File: src/rtl/arb_pkg.sv
// rtl/arb_pkg.sv - shared index type and round-robin helpers for mem_arbiter_rr
package arb_pkg;

    localparam int IDX_MAX_W = 8;

    typedef logic [IDX_MAX_W-1:0] idx_t;

    function automatic int idx_w(input int n);
        return (n > 2) ? $clog2(n) : 1;
    endfunction

    // Successor of cur in a ring of n masters.
    function automatic idx_t rr_next(input idx_t cur, input int n);
        return (int'(cur) >= n - 1) ? '0 : cur + idx_t'(1);
    endfunction

endpackage

File: src/rtl/arb_id_fifo.sv
// rtl/arb_id_fifo.sv - in-order FIFO of granted master indices awaiting read data
module arb_id_fifo
    import arb_pkg::*;
#(
    parameter int DEPTH = 2
) (
    input  logic                       clk,
    input  logic                       res_n,
    input  logic                       push,
    input  idx_t                       din,
    input  logic                       pop,
    output idx_t                       dout,
    output logic                       full,
    output logic                       empty,
    output logic [$clog2(DEPTH+1)-1:0] count
);

    localparam int PTR_W = (DEPTH > 1) ? $clog2(DEPTH) : 1;
    localparam int CNT_W = $clog2(DEPTH + 1);

    idx_t             mem [DEPTH];
    logic [PTR_W-1:0] wr_ptr;
    logic [PTR_W-1:0] rd_ptr;
    logic             do_push;
    logic             do_pop;

    function automatic logic [PTR_W-1:0] next_ptr(input logic [PTR_W-1:0] p);
        return (p == PTR_W'(DEPTH - 1)) ? '0 : p + 1'b1;
    endfunction

    assign full    = (count == CNT_W'(DEPTH));
    assign empty   = (count == '0);
    assign do_push = push & ~full;
    assign do_pop  = pop & ~empty;
    assign dout    = mem[rd_ptr];

    always_ff @(posedge clk) begin
        if (do_push) begin
            mem[wr_ptr] <= din;
        end
    end

    always_ff @(posedge clk or negedge res_n) begin
        if (!res_n) begin
            wr_ptr <= '0;
            rd_ptr <= '0;
            count  <= '0;
        end else begin
            if (do_push) begin
                wr_ptr <= next_ptr(wr_ptr);
            end
            if (do_pop) begin
                rd_ptr <= next_ptr(rd_ptr);
            end
            case ({do_push, do_pop})
                2'b10:   count <= count + 1'b1;
                2'b01:   count <= count - 1'b1;
                default: count <= count;
            endcase
        end
    end

endmodule

File: src/rtl/mem_arbiter_rr.sv
// rtl/mem_arbiter_rr.sv - N-master round-robin arbiter onto one pipelined memory port
module mem_arbiter_rr
    import arb_pkg::*;
#(
    parameter int NUM_MASTERS     = 4,
    parameter int ADDR_W          = 32,
    parameter int DATA_W          = 32,
    parameter int MAX_OUTSTANDING = 2
) (
    input  logic                            clk,
    input  logic                            res_n,
    input  logic [NUM_MASTERS-1:0]          m_req,
    input  logic [NUM_MASTERS-1:0]          m_we,
    input  logic [NUM_MASTERS*DATA_W/8-1:0] m_be,
    input  logic [NUM_MASTERS*ADDR_W-1:0]   m_addr,
    input  logic [NUM_MASTERS*DATA_W-1:0]   m_wdata,
    output logic [NUM_MASTERS-1:0]          m_gnt,
    output logic [NUM_MASTERS-1:0]          m_rvalid,
    output logic [DATA_W-1:0]               m_rdata,
    output logic                            s_req,
    output logic                            s_we,
    output logic [DATA_W/8-1:0]             s_be,
    output logic [ADDR_W-1:0]               s_addr,
    output logic [DATA_W-1:0]               s_wdata,
    input  logic                            s_gnt,
    input  logic                            s_rvalid,
    input  logic [DATA_W-1:0]               s_rdata,
    output logic                            err
);

    localparam int BE_W  = DATA_W / 8;
    localparam int CNT_W = $clog2(MAX_OUTSTANDING + 1);

    idx_t             rr_ptr;
    idx_t             sel_q;
    idx_t             sel;
    idx_t             pick;
    idx_t             head;
    logic             lock_q;
    logic             found;
    logic             hs;
    logic             push;
    logic             pop;
    logic             err_set;
    logic             fifo_full;
    logic             fifo_empty;
    logic [CNT_W-1:0] fifo_count;

    function automatic logic bit_at(input logic [NUM_MASTERS-1:0] v, input idx_t i);
        logic b;
        b = 1'b0;
        for (int j = 0; j < NUM_MASTERS; j++) begin
            if (idx_t'(j) == i) begin
                b = v[j];
            end
        end
        return b;
    endfunction

    // Scan starts just after the last winner; rr_ptr itself is visited last.
    always_comb begin
        idx_t cand;
        found = 1'b0;
        pick  = rr_ptr;
        cand  = rr_ptr;
        for (int k = 0; k < NUM_MASTERS; k++) begin
            cand = rr_next(cand, NUM_MASTERS);
            if (!found && bit_at(m_req, cand)) begin
                found = 1'b1;
                pick  = cand;
            end
        end
    end

    assign sel     = lock_q ? sel_q : pick;
    assign s_req   = res_n & bit_at(m_req, sel) & (fifo_count < CNT_W'(MAX_OUTSTANDING));
    assign hs      = s_req & s_gnt;
    assign push    = hs & ~s_we & ~fifo_full;
    assign pop     = res_n & s_rvalid & ~fifo_empty;
    assign err_set = (s_rvalid & fifo_empty) | (lock_q & ~bit_at(m_req, sel_q));
    assign m_rdata = s_rdata;

    always_comb begin
        s_we     = 1'b0;
        s_be     = '0;
        s_addr   = '0;
        s_wdata  = '0;
        m_gnt    = '0;
        m_rvalid = '0;
        for (int i = 0; i < NUM_MASTERS; i++) begin
            if (idx_t'(i) == sel) begin
                s_we     = m_we[i];
                s_be     = m_be[i*BE_W +: BE_W];
                s_addr   = m_addr[i*ADDR_W +: ADDR_W];
                s_wdata  = m_wdata[i*DATA_W +: DATA_W];
                m_gnt[i] = hs;
            end
            if (idx_t'(i) == head) begin
                m_rvalid[i] = pop;
            end
        end
    end

    // A stalled request freezes the selection until it is granted or withdrawn.
    always_ff @(posedge clk or negedge res_n) begin
        if (!res_n) begin
            rr_ptr <= idx_t'(NUM_MASTERS - 1);
            sel_q  <= '0;
            lock_q <= 1'b0;
            err    <= 1'b0;
        end else begin
            err <= err_set;
            if (hs) begin
                rr_ptr <= sel;
                lock_q <= 1'b0;
            end else if (s_req) begin
                lock_q <= 1'b1;
                sel_q  <= sel;
            end else if (lock_q) begin
                lock_q <= 1'b0;
            end
        end
    end

    arb_id_fifo #(
        .DEPTH (MAX_OUTSTANDING)
    ) u_id_fifo (
        .clk   (clk),
        .res_n (res_n),
        .push  (push),
        .din   (sel),
        .pop   (pop),
        .dout  (head),
        .full  (fifo_full),
        .empty (fifo_empty),
        .count (fifo_count)
    );

endmodule

File: config.mk
export PLATFORM = asap7
export DESIGN_NAME = mem_arbiter_rr
export DESIGN_NICKNAME = d
export VERILOG_FILES = /design/src/rtl/arb_pkg.sv /design/src/rtl/arb_id_fifo.sv /design/src/rtl/mem_arbiter_rr.sv
export SDC_FILE = /design/constraint.sdc
export NUM_CORES = 1
export LEC_CHECK = 0
export BUFFER_PORTS_ARGS = -buffer_cell BUFx4_ASAP7_75t_R
export CAP_MARGIN = 0
export CORE_MARGIN = 2
export CORE_UTILIZATION = 44
export CORNER = TC
export DETAILED_ROUTE_END_ITERATION = 16
export HOLD_SLACK_MARGIN = 8.0
export PLACE_DENSITY = 0.93
export SLEW_MARGIN = 25
export SYNTH_ARGS = -nofsm -noshare
export SYNTH_HDL_FRONTEND = slang
export SYNTH_HIERARCHICAL = 1
export SYNTH_MINIMUM_KEEP_SIZE = 0
export SYNTH_SLANG_ARGS = --single-unit
export TNS_END_PERCENT = 10
File: constraint.sdc
# times in ps, capacitances in fF
create_clock -name clk -period 1310 [get_ports clk]
set_input_delay 0 -clock clk [delete_from_list [all_inputs] [get_ports clk]]
set_output_delay 0 -clock clk [all_outputs]
set_load 2 [all_outputs]
# Word level (Yosys, flattened, before mapping)
# Memory sizes are Yosys's and may differ from the RTL's.
# Cells that the tools add are included.
word_totals:
  register_bits: 22
  mem_bits_rw: 16
  out_inout_bits: 111
  word_cells: 145
  mem_count: 1
memory_table:
  columns: ["memory", "words", "word_bits", "read_ports", "rd_clocked_by_memory_dff", "wr", "line", "source"]
  rows:
  - ["u_id_fifo.mem", 2, 8, 1, 0, 1, "arb_id_fifo.sv:21", "idx_t mem [DEPTH];"]
classes:
  addsub: 8
  n_lt_le_gt_ge: 5
  eq_ne: 24
  mux: 67
  bitwise: 17
  n_reduce_logical: 16
ops:
  columns: ["op", "count"]
  rows:
  - ["32-bit 2-to-1 mux", 8]
  - ["2-bit by 8-bit equality test with 1-bit output, first input constant", 14]
  - ["8-bit 2-to-1 mux", 9]
  - ["1-bit by 8-bit equality test with 1-bit output, first input constant", 7]
  - ["8-bit logical NOT", 7]
  - ["1-bit 2-to-1 mux", 45]
  - ["8-bit by 1-bit adder with 8-bit output, second input constant", 4]
  - ["8-bit by 2-bit >= comparator with 1-bit output, second input constant", 4]
  - ["4-bit 2-to-1 mux", 4]
  - ["1-bit bitwise AND", 11]
  - ["1-bit inverter", 5]
  - ["2-bit equality test, second input constant", 2]
  - ["2-bit case mux with 2 select lines", 1]
  - ["1-bit logical AND", 3]
  - ["1-bit logical NOT", 3]
  - ["1-bit adder, second input constant", 2]
  - ["2-bit by 1-bit adder with 2-bit output, second input constant", 1]
  - ["2-bit by 1-bit equality test with 1-bit output, second input constant", 1]
  - ["2-bit logical NOT", 1]
  - ["2-bit less-than comparator, second input constant", 1]
  - ["2-bit AND reduction", 1]
  - ["2-bit nonzero test", 1]
  - ["2-bit by 1-bit subtractor with 2-bit output, second input constant", 1]
  - ["1-bit OR", 1]

# Depth between registers and ports, before layout
# Gate-level depths: netlist of run 1.
logic_depth:
  ltp_word: 31
  ltp_mapped: 19
  depth_no_buf: 15

# Hierarchy
# The synthesis of run 1 kept the hierarchy.
by_module_without_submodules:
  columns: ["mod", "instances", "cells_per_inst", "area_each_um2"]
  rows:
  - ["mem_arbiter_rr", 1, 388, 47.531]
  - ["arb_id_fifo", 1, 103, 13.851]

# Worst setup path before layout of run 1
# Ideal clock, no wire load.
synth_path:
  kind: "flip-flop to flip-flop"
  from: "reg rr_ptr[3]"
  to: "mem u_id_fifo/mem[1][5] (netlist name)"
  arrival_ps: 562.9
  path_slack_ps: 729.1
  stages_incl_launch_ff: 20
  path_buffers: 5
  synth_period_minus_slack_ps: 580.9
  cell_sequence: "DFFASRHQNx1 OA211x2 BUFx6f AND2x4 BUFx6f AOI211x1 OA21x2 OA22x2 OA21x2 INVx2 BUFx2 AO21x1 AO222x2 BUFx2 NOR3x1 INVx1 AO211x2 BUFx6f NAND2x1 OA21x2"
synth_via:
  elab_cells_between_ends: 79
synth_lines:
  columns: ["element", "line", "source"]
  rows:
  - ["start: declaration", "mem_arbiter_rr.sv:34", "idx_t rr_ptr;"]
  - ["start signal: assignment", "mem_arbiter_rr.sv:107", "rr_ptr <= idx_t'(NUM_MASTERS - 1);"]
  - ["start signal: assignment", "mem_arbiter_rr.sv:114", "rr_ptr <= sel;"]
  - ["branches (longest 16 deep; another with 8-bit by 1-bit adder with 8-bit output)", null, null]
  - ["8-bit 2-to-1 mux *", "mem_arbiter_rr.sv:68", "if (!found && bit_at(m_req, cand)) begin"]
  - ["8-bit 2-to-1 mux *", "mem_arbiter_rr.sv:75", "assign sel = lock_q ? sel_q : pick;"]
  - ["8-bit logical NOT", "mem_arbiter_rr.sv:91", "if (idx_t'(i) == sel) begin"]
  - ["1-bit 2-to-1 mux (3 in a row)", "mem_arbiter_rr.sv:91", null]
  - ["1-bit 2-to-1 mux *", "mem_arbiter_rr.sv:91", null]
  - ["named net s_we", "mem_arbiter_rr.sv:21", "output logic s_we,"]
  - ["1-bit inverter *", "mem_arbiter_rr.sv:78", "assign push = hs & ~s_we & ~fifo_full;"]
  - ["1-bit bitwise AND * (2 in a row)", "mem_arbiter_rr.sv:78", null]
  - ["named net push", "mem_arbiter_rr.sv:42", "logic push;"]
  - ["1-bit bitwise AND *", "arb_id_fifo.sv:33", "assign do_push = push & ~full;"]
  - ["1-bit 2-to-1 mux *", "arb_id_fifo.sv:38", "if (do_push) begin"]
  - ["1-bit 2-to-1 mux (implied by the code) *", "arb_id_fifo.sv:39", "mem[wr_ptr] <= din;"]
  - ["end: declaration", "arb_id_fifo.sv:21", null]
# Mark *: on every way through the listed nets, which the timed path passes.

# Worst setup path in the final report of run 1
layout_path:
  from: "reg rr_ptr[1]"
  to: "mem u_id_fifo/mem[1][4] (netlist name)"
layout_via:
  elab_chain_len: 31
  elab_cells_between_ends: 79
layout_rtl:
  columns: ["element", "line", "source"]
  rows:
  - ["branches (longest 16 deep; another with 8-bit by 1-bit adder with 8-bit output)", null, null]
  - ["8-bit 2-to-1 mux *", "mem_arbiter_rr.sv:68", null]
  - ["8-bit 2-to-1 mux *", "mem_arbiter_rr.sv:75", null]
  - ["8-bit logical NOT", "mem_arbiter_rr.sv:53, mem_arbiter_rr.sv:91", null]
  - ["1-bit 2-to-1 mux (4 in a row)", "mem_arbiter_rr.sv:53", "if (idx_t'(j) == i) begin"]
  - ["1-bit bitwise AND (2 in a row)", "mem_arbiter_rr.sv:76", "assign s_req = res_n & bit_at(m_req, sel) & (fifo_count < CNT_W'(MAX_OUTSTANDING));"]
  - ["1-bit bitwise AND", "mem_arbiter_rr.sv:77", "assign hs = s_req & s_gnt;"]
  - ["1-bit bitwise AND * (2 in a row)", "mem_arbiter_rr.sv:78", null]
  - ["named net push", "mem_arbiter_rr.sv:42", null]
  - ["1-bit bitwise AND *", "arb_id_fifo.sv:33", null]
  - ["1-bit 2-to-1 mux *", "arb_id_fifo.sv:38", null]
  - ["1-bit 2-to-1 mux (implied by the code) *", "arb_id_fifo.sv:39", null]
# Marks and branches as above.

==> flow_summary.json, run 1 <==
{
  "status": "complete, no violations",
  "ys_warn_count": 33,
  "synth_compound_area_share_pct": 47.3,
  "min_path_type": "input pin to asynchronous set/reset pin",
  "core_um2": 136,
  "drt-initial-drc-count": 446,
  "ys_ff_latch": 38,
  "die_area_um2": 250,
  "slew_viol_final": 0,
  "r2r-end": "u_id_fifo/mem[1][4]$_DFFE_PP_",
  "fin_setup_tns_ps": 0,
  "yosys.area.top_type_share_pct": 16.4,
  "ys_seq_area_share_pct": 21.2,
  "multiInputGateArea_um2": 40.3,
  "synth_area_leaders": "AO221x1 (16%), DFFASRHQNx1 (14%), AO32x1 (8.6%)",
  "die_y_um": 15.8,
  "root_buffer": "BUFx4",
  "route.layer.m2.wl_um": 783,
  "io_buffers": 362,
  "r2r-start": "rr_ptr[1]$_DFFE_PN1P_",
  "worstPathRequired_ps": 1355,
  "synth_fa_ha_area_share_pct": 0,
  "dp.cells": 881,
  "period_share_pct": 58.3,
  "syn_area_per_cell_um2": 0.125,
  "avgViaCountPerCell": 8.24,
  "grt_pass1_wl_um": 4680,
  "cts.sinks": 38,
  "vias": 7654,
  "fillCellCount": 636,
  "synth_comb_area_leader": "compound AO/OA/AOI/OAI gates",
  "cts_tree": "built",
  "rsz0062_at_grt": "false",
  "wl_m4_um": 807,
  "drive_above_1_share_pct": 59.0,
  "period_minus_slack_ps": 764,
  "synthArstFlopShare_pct": 57.9,
  "seqCellArea_um2": 13.0,
  "dp_hpwl_um": 2860,
  "synth_cell_types": 43,
  "stdcell_count": 929,
  "postSynthCellCount": 491,
  "drt_wl_total_um": 3480,
  "clk_pin_slew_worst_paths_ps": 24,
  "htreeDepth": 2,
  "grt_pass1_vias": 7106,
  "synthXorXnorAreaFrac_pct": 0.523,
  "drc": 0,
  "drt-pass1-iter-count": 4,
  "grt_max_degree": 71,
  "fin_nets": 1158,
  "gp_congestion": 0.696,
  "cts_made_buffers": 5,
  "ctsResizeCount": 0,
  "r2r_setup_slack_ps": 546,
  "rows": 43,
  "critPathArrivalTime_ps": 809,
  "syn_area_um2": 61.4,
  "start_util_pct": 45.1,
  "clkLatencyLatePin_ps": 56,
  "synth_most_common_cell": "BUFx2",
  "synthSimpleGateAreaFrac_pct": 17.7,
  "grt-ovfl-total": 0,
  "synth_top_cell_by_area": "AO221x1",
  "postCtsSetupBuffers": 0,
  "syn_to_final_growth_pct": 61.2,
  "ant_nets": 0,
  "ioPinCount": 427,
  "max_cap_violations": 0,
  "critPathMaxFanout": 70,
  "clock_skew_ps": 3.30,
  "dr_wl_m3_um": 1370,
  "cp-start-kind": "flip-flop",
  "dieWidth_um": 15.8,
  "cp-end-kind": "flip-flop",
  "r2r_cells": 13,
  "path_class": "flip-flop to flip-flop",
  "cts_max_path_buffers": 2,
  "synth_commonest_cells": "BUFx2 (71), AO221x1 (69), AO32x1 (45), INVx1 (26)",
  "finalSetupViolCount": 0,
  "worstMarginPinSlew_ps": 233,
  "synth_top_flop_cell": "DFFASRHQNx1",
  "finalHoldViolations": 0,
  "timing.fmax_mhz": 1310,
  "n_antenna_cell": 0,
  "grt_usage_pct": 15.8,
  "max_slew_margin_pct": 27.3,
  "wl_per_cell_um": 3.74
}
[area by class of cell]
cell class	count	share of cell area (%)
Clock inverter	3	0.250
Inverter	30	1.44
Clock buffer	5	0.516
Tie cell	22	0.972
Sequential cell	38	13.1
Tap cell	86	2.53
Timing Repair Buffer	404	40.5
Multi-Input combinational cell	341	40.7
[state kept, by name, summed over array words and instances, names as in the netlist]
name	count
sel_q	8
u_id_fifo/count	2
lock_q	1
rr_ptr	8
u_id_fifo/rd_ptr	1
u_id_fifo/wr_ptr	1
u_id_fifo/mem	16
err	1
[worst max path at each step]
stage / from / end / slack, ps
after floorplan: rr_ptr[3]$_DFFE_PN0P_ / u_id_fifo/mem[1][5]$_DFFE_PP_ / 729
after global placement: rr_ptr[1]$_DFFE_PN1P_ / u_id_fifo/mem[1][5]$_DFFE_PP_ / 582
after detailed placement: rr_ptr[1]$_DFFE_PN1P_ / u_id_fifo/mem[1][5]$_DFFE_PP_ / 561
after CTS: rr_ptr[1]$_DFFE_PN1P_ / u_id_fifo/mem[1][4]$_DFFE_PP_ / 561
after global routing: rr_ptr[1]$_DFFE_PN1P_ / u_id_fifo/mem[1][4]$_DFFE_PP_ / 525
final: rr_ptr[1]$_DFFE_PN1P_ / u_id_fifo/mem[1][4]$_DFFE_PP_ / 546
[cell usage in the layout (no fill, tap or decap), types with 6 or more instances in the layout]
master	netlist	layout
BUFx4	0	367
AO221x1	69	69
AO32x1	45	45
BUFx2	71	40
INVx1	26	26
NOR2x1	25	25
AO22x1	25	25
AND2x2	23	23
NAND2x1	23	23
OA21x2	22	22
DFFASRHQNx1	22	22
TIEHIx1	2	22
AO21x1	17	17
DFFHQNx1	16	16
AND3x1	14	14
OR3x1	9	9
OA211x2	7	7
AOI21x1	7	7
AND4x1	6	6
[cell families after synthesis]
family | count (synthesis)
other | 2
AO/OA/AOI/OAI | 221
XOR/XNOR | 2
flip-flops | 38
buffers and inverters | 110
AND/OR/NAND/NOR | 118
[timing repair]
action	in CTS	in global routing
endpoints found under the hold margin	64	0
setup endpoints to repair	0	0
hold buffers	40	0
[routing by layer]
metal	vias up	track usage, %	part of all wire (%)
M7	-	0	0
M5	2	12.5	15
M6	0	0	0
M3	1073	27.8	39
M1	2606	-	-
M4	312	15.5	23
M2	3661	23.5	23
[per-stage QoR]
| step | instance area, um2 | hold slack [ps] | util [%] | setup slack (ps) |
|---|---|---|---|---|
| final | 99.0 | 14.4 | 72.7 | 546 |
| after global routing | 99.0 | 15.8 | 72.7 | 525 |
| after CTS | 99.0 | 13.7 | 72.7 | 561 |
| after detailed placement | 95.3 | 0.0412 | 70.0 | 561 |
| after global placement | 95.3 | 0.0412 | 70.0 | 582 |
| after floorplan | 62.3 | -26.7 | - | 729 |
[worst max-delay path, cell delays in order, from the launching register on]
cell	delay [ps]
DFFASRHQNx1	97
INVx1	57
AND5x1	56
AOI211x1	26
OA21x2	35
OA22x2	29
OA21x2	29
INVx2	63
AND3x2	125
AO222x2	59
NOR3x1	24
INVx1	28
AO211x2	59
OA21x2	34
Power of run 1 is not shown: default switching activity piles up to over one toggle a cycle in this logic, so the estimate is an artifact.
==> run 2, diff against run 1 <==
--- a/config.mk
+++ b/config.mk
@@ -5,14 +5,15 @@
 export SDC_FILE = /design/constraint.sdc
 export NUM_CORES = 1
 export LEC_CHECK = 0
+export ABC_AREA = 1
 export BUFFER_PORTS_ARGS = -buffer_cell BUFx4_ASAP7_75t_R
 export CAP_MARGIN = 0
 export CORE_MARGIN = 2
-export CORE_UTILIZATION = 44
+export CORE_UTILIZATION = 45
 export CORNER = TC
 export DETAILED_ROUTE_END_ITERATION = 16
 export HOLD_SLACK_MARGIN = 8.0
-export PLACE_DENSITY = 0.93
+export PLACE_DENSITY = 0.88
 export SLEW_MARGIN = 25
 export SYNTH_ARGS = -nofsm -noshare
 export SYNTH_HDL_FRONTEND = slang
==> constraint.sdc (replaced) <==
# times in ps, capacitances in fF
create_clock -name clk -period 750 [get_ports clk]
set_input_delay 0 -clock clk [delete_from_list [all_inputs] [get_ports clk]]
set_output_delay 0 -clock clk [all_outputs]
set_load 2 [all_outputs]
==> run 2 against run 1 <==
Critical path depth grew 2. Worst setup slack worse by 530 ps. Count of clock-buffer cells in the layout rose by 2. Clock skew is 0.27 ps higher. Synthesized area rose by 28%. Non-clock buffer count increased by 7. Core utilization decreased by 3.5 points. Die area up 19%. Final cell count is 25% higher. Register-to-register slack lost 490 ps. Synthesized cell count grew 43%. Critical endpoint is now s_wdata[30].
==> flow_summary.json, run 2 <==
{
  "period_share_pct": 98.2,
  "dieWidth_um": 17.2,
  "min_path_type": "input pin to asynchronous set/reset pin",
  "ant_nets": 0,
  "ioPinCount": 427,
  "io_buffers": 362,
  "max_slew_margin_pct": 26.7,
  "dp_hpwl_um": 2830,
  "fin_setup_tns_ps": 0,
  "root_buffer": "BUFx4",
  "slew_viol_final": 0,
  "syn_to_final_growth_pct": 49.7,
  "route.layer.m2.wl_um": 940,
  "layout_commonest_cell": "BUFx4",
  "gp_congestion": 0.636,
  "fillCellCount": 906,
  "status": "complete, no violations",
  "clk_pin_slew_worst_paths_ps": 24,
  "cts_made_buffers": 5,
  "synth_area_leaders": "AND2x2 (16%), AO22x1 (11%), DFFASRHQNx1 (11%)",
  "ys_warn_count": 33,
  "synthArstFlopShare_pct": 57.9,
  "max_cap_violations": 0,
  "cts_max_path_buffers": 2,
  "path_class": "flip-flop to output pin",
  "vias": 8034,
  "rows": 48,
  "critPathMaxFanout": 68,
  "avgViaCountPerCell": 6.91,
  "finalHoldViolations": 0,
  "layout_common_cells": "BUFx4 (367), AND2x2 (146), OR3x1 (70)",
  "grt_pass1_wl_um": 4880,
  "clkLatencyLatePin_ps": 57,
  "start_util_pct": 46.2,
  "ys_seq_area_share_pct": 16.6,
  "htreeDepth": 2,
  "drive_above_1_share_pct": 56.2,
  "top_register": "u_id_fifo/mem",
  "synth_cell_types": 33,
  "period_minus_slack_ps": 736,
  "worstMarginPinSlew_ps": 235,
  "drt_wl_total_um": 3480,
  "n_antenna_cell": 0,
  "postSynthCellCount": 703,
  "grt_max_degree": 71,
  "synth_commonest_cells": "AND2x2 (146), OR3x1 (70), AO22x1 (68), BUFx2 (62), INVx1 (62)",
  "finalSetupViolCount": 0,
  "die_y_um": 17.2,
  "synth_most_common_cell": "AND2x2",
  "critPathArrivalTime_ps": 736,
  "drc": 0,
  "syn_area_per_cell_um2": 0.112,
  "largest_reg_flops": 16,
  "worstPathRequired_ps": 750,
  "grt_usage_pct": 13.5,
  "cp-start-kind": "flip-flop",
  "yosys.area.top_type_share_pct": 16.3,
  "fin_nets": 1382,
  "cp-end-kind": "output pin",
  "timing.fmax_mhz": 1360,
  "clock_skew_ps": 3.57,
  "dp.cells": 1114,
  "drt-pass1-iter-count": 3,
  "wl_per_cell_um": 2.99,
  "synth_top_flop_cell": "DFFASRHQNx1",
  "syn_area_um2": 78.6,
  "rsz0062_at_grt": "false",
  "dr_wl_m3_um": 1490,
  "core_um2": 170,
  "reg_top3": "u_id_fifo/mem (16), rr_ptr (8), sel_q (8)",
  "grt-ovfl-total": 0,
  "synth_top_cell_by_area": "AND2x2",
  "cts.sinks": 38,
  "stdcell_count": 1163,
  "ys_ff_latch": 38,
  "die_area_um2": 296,
  "wl_m4_um": 673,
  "grt_pass1_vias": 7440,
  "cts_tree": "built",
  "drt-initial-drc-count": 178
}
==> run 2: cell types whose count changed in the layout (fill, tap and decap cells not counted), sizes merged, moves of 35 or more <==
cell | before | now
AO32 | 45 | 1
INV | 33 | 68
AO22 | 25 | 68
AO221 | 69 | 0
OR3 | 9 | 70
AND2 | 25 | 146
==> run 2: repair_timing <==
item | in CTS | in global routing
hold buffers | 41 | 0
setup buffers | 0 | 0
resized for setup | 0 | 0
endpoints found under the hold margin | 65 | 0
==> run 2: per-layer routing <==
metal,track usage (%),vias up,share of wire (%)
M1,-,3007,-
M2,22.5,4034,27
M3,25.1,709,43
M4,11.6,284,19
M5,7.71,0,11
M6,0,0,0
M7,0,-,0
==> run 2: stage by stage <==
stage / hold slack [ps] / utilization [%] / instance area [um2] / setup WS, ps
after floorplan: -26.7 / - / 79.4 / 124
after global routing: 9.85 / 69.2 / 118 / 2.16
final: 10.2 / 69.2 / 118 / 13.8
after CTS: 9.32 / 69.2 / 118 / 40.5
after detailed placement: 0.0412 / 66.8 / 114 / 68.3
after global placement: 0.0412 / 66.8 / 114 / 79.9
==> run 2: final cells by class <==
| type | instances | area [um2] | area share (%) |
|---|---|---|---|
| Clock buffer | 7 | 1.06 | 0.905 |
| Tie cell | 22 | 0.962 | 0.818 |
| Inverter | 67 | 3.03 | 2.58 |
| Tap cell | 96 | 2.80 | 2.38 |
| Multi-Input combinational cell | 521 | 56.1 | 47.7 |
| Timing Repair Buffer | 411 | 40.6 | 34.5 |
| Clock inverter | 1 | 0.0729 | 0.0620 |
| Sequential cell | 38 | 13.0 | 11.1 |
==> run 2: cell families after synthesis <==
group	count (synthesis)	synth area share, %
buf+inv	142	12.0
xor+xnor	3	0.612
other cells	2	0.111
flops	38	16.6
simple gates	376	48.9
compound gates	142	21.9
==> run 2: path summary, 6_finish.rpt <==
| check | slack [ps] | end | startpoint | cells after the start |
|---|---|---|---|---|
| setup / recovery | 14 | s_wdata[30] | rr_ptr[5]$_DFFE_PN0P_ | 15 |
| hold / removal | 10 | sel_q[6]$_DFFE_PN0P_ | res_n | 4 |
| setup reg to reg | 57 | u_id_fifo/wr_ptr$_DFFE_PN0P_ | rr_ptr[5]$_DFFE_PN0P_ | 18 |
| hold reg to reg | 62 | u_id_fifo/mem[0][6]$_DFFE_PP_ | u_id_fifo/mem[0][6]$_DFFE_PP_ | 3 |
| max in group asynchronous | 685 | rr_ptr[1]$_DFFE_PN1P_ | res_n | 4 |
| min in group clk | 12 | sel_q[0]$_DFFE_PN0P_ | m_req[1] | 6 |
==> run 2: worst max-delay path, cell delays in order, from the launching register on <==
cell and delay, ps:
DFFASRHQNx1 77, NAND2x1 30, NOR2x2 33, NAND3x2 47, NOR3x2 26, NOR3x2 34, INVx1 30, AO21x1 34
OAI21x1 17, OAI21x1 50, NAND3x1 57, INVx2 16, BUFx3 44, AO22x1 63, OR3x1 28, BUFx4 28
Power of run 2 is left out for the same reason.
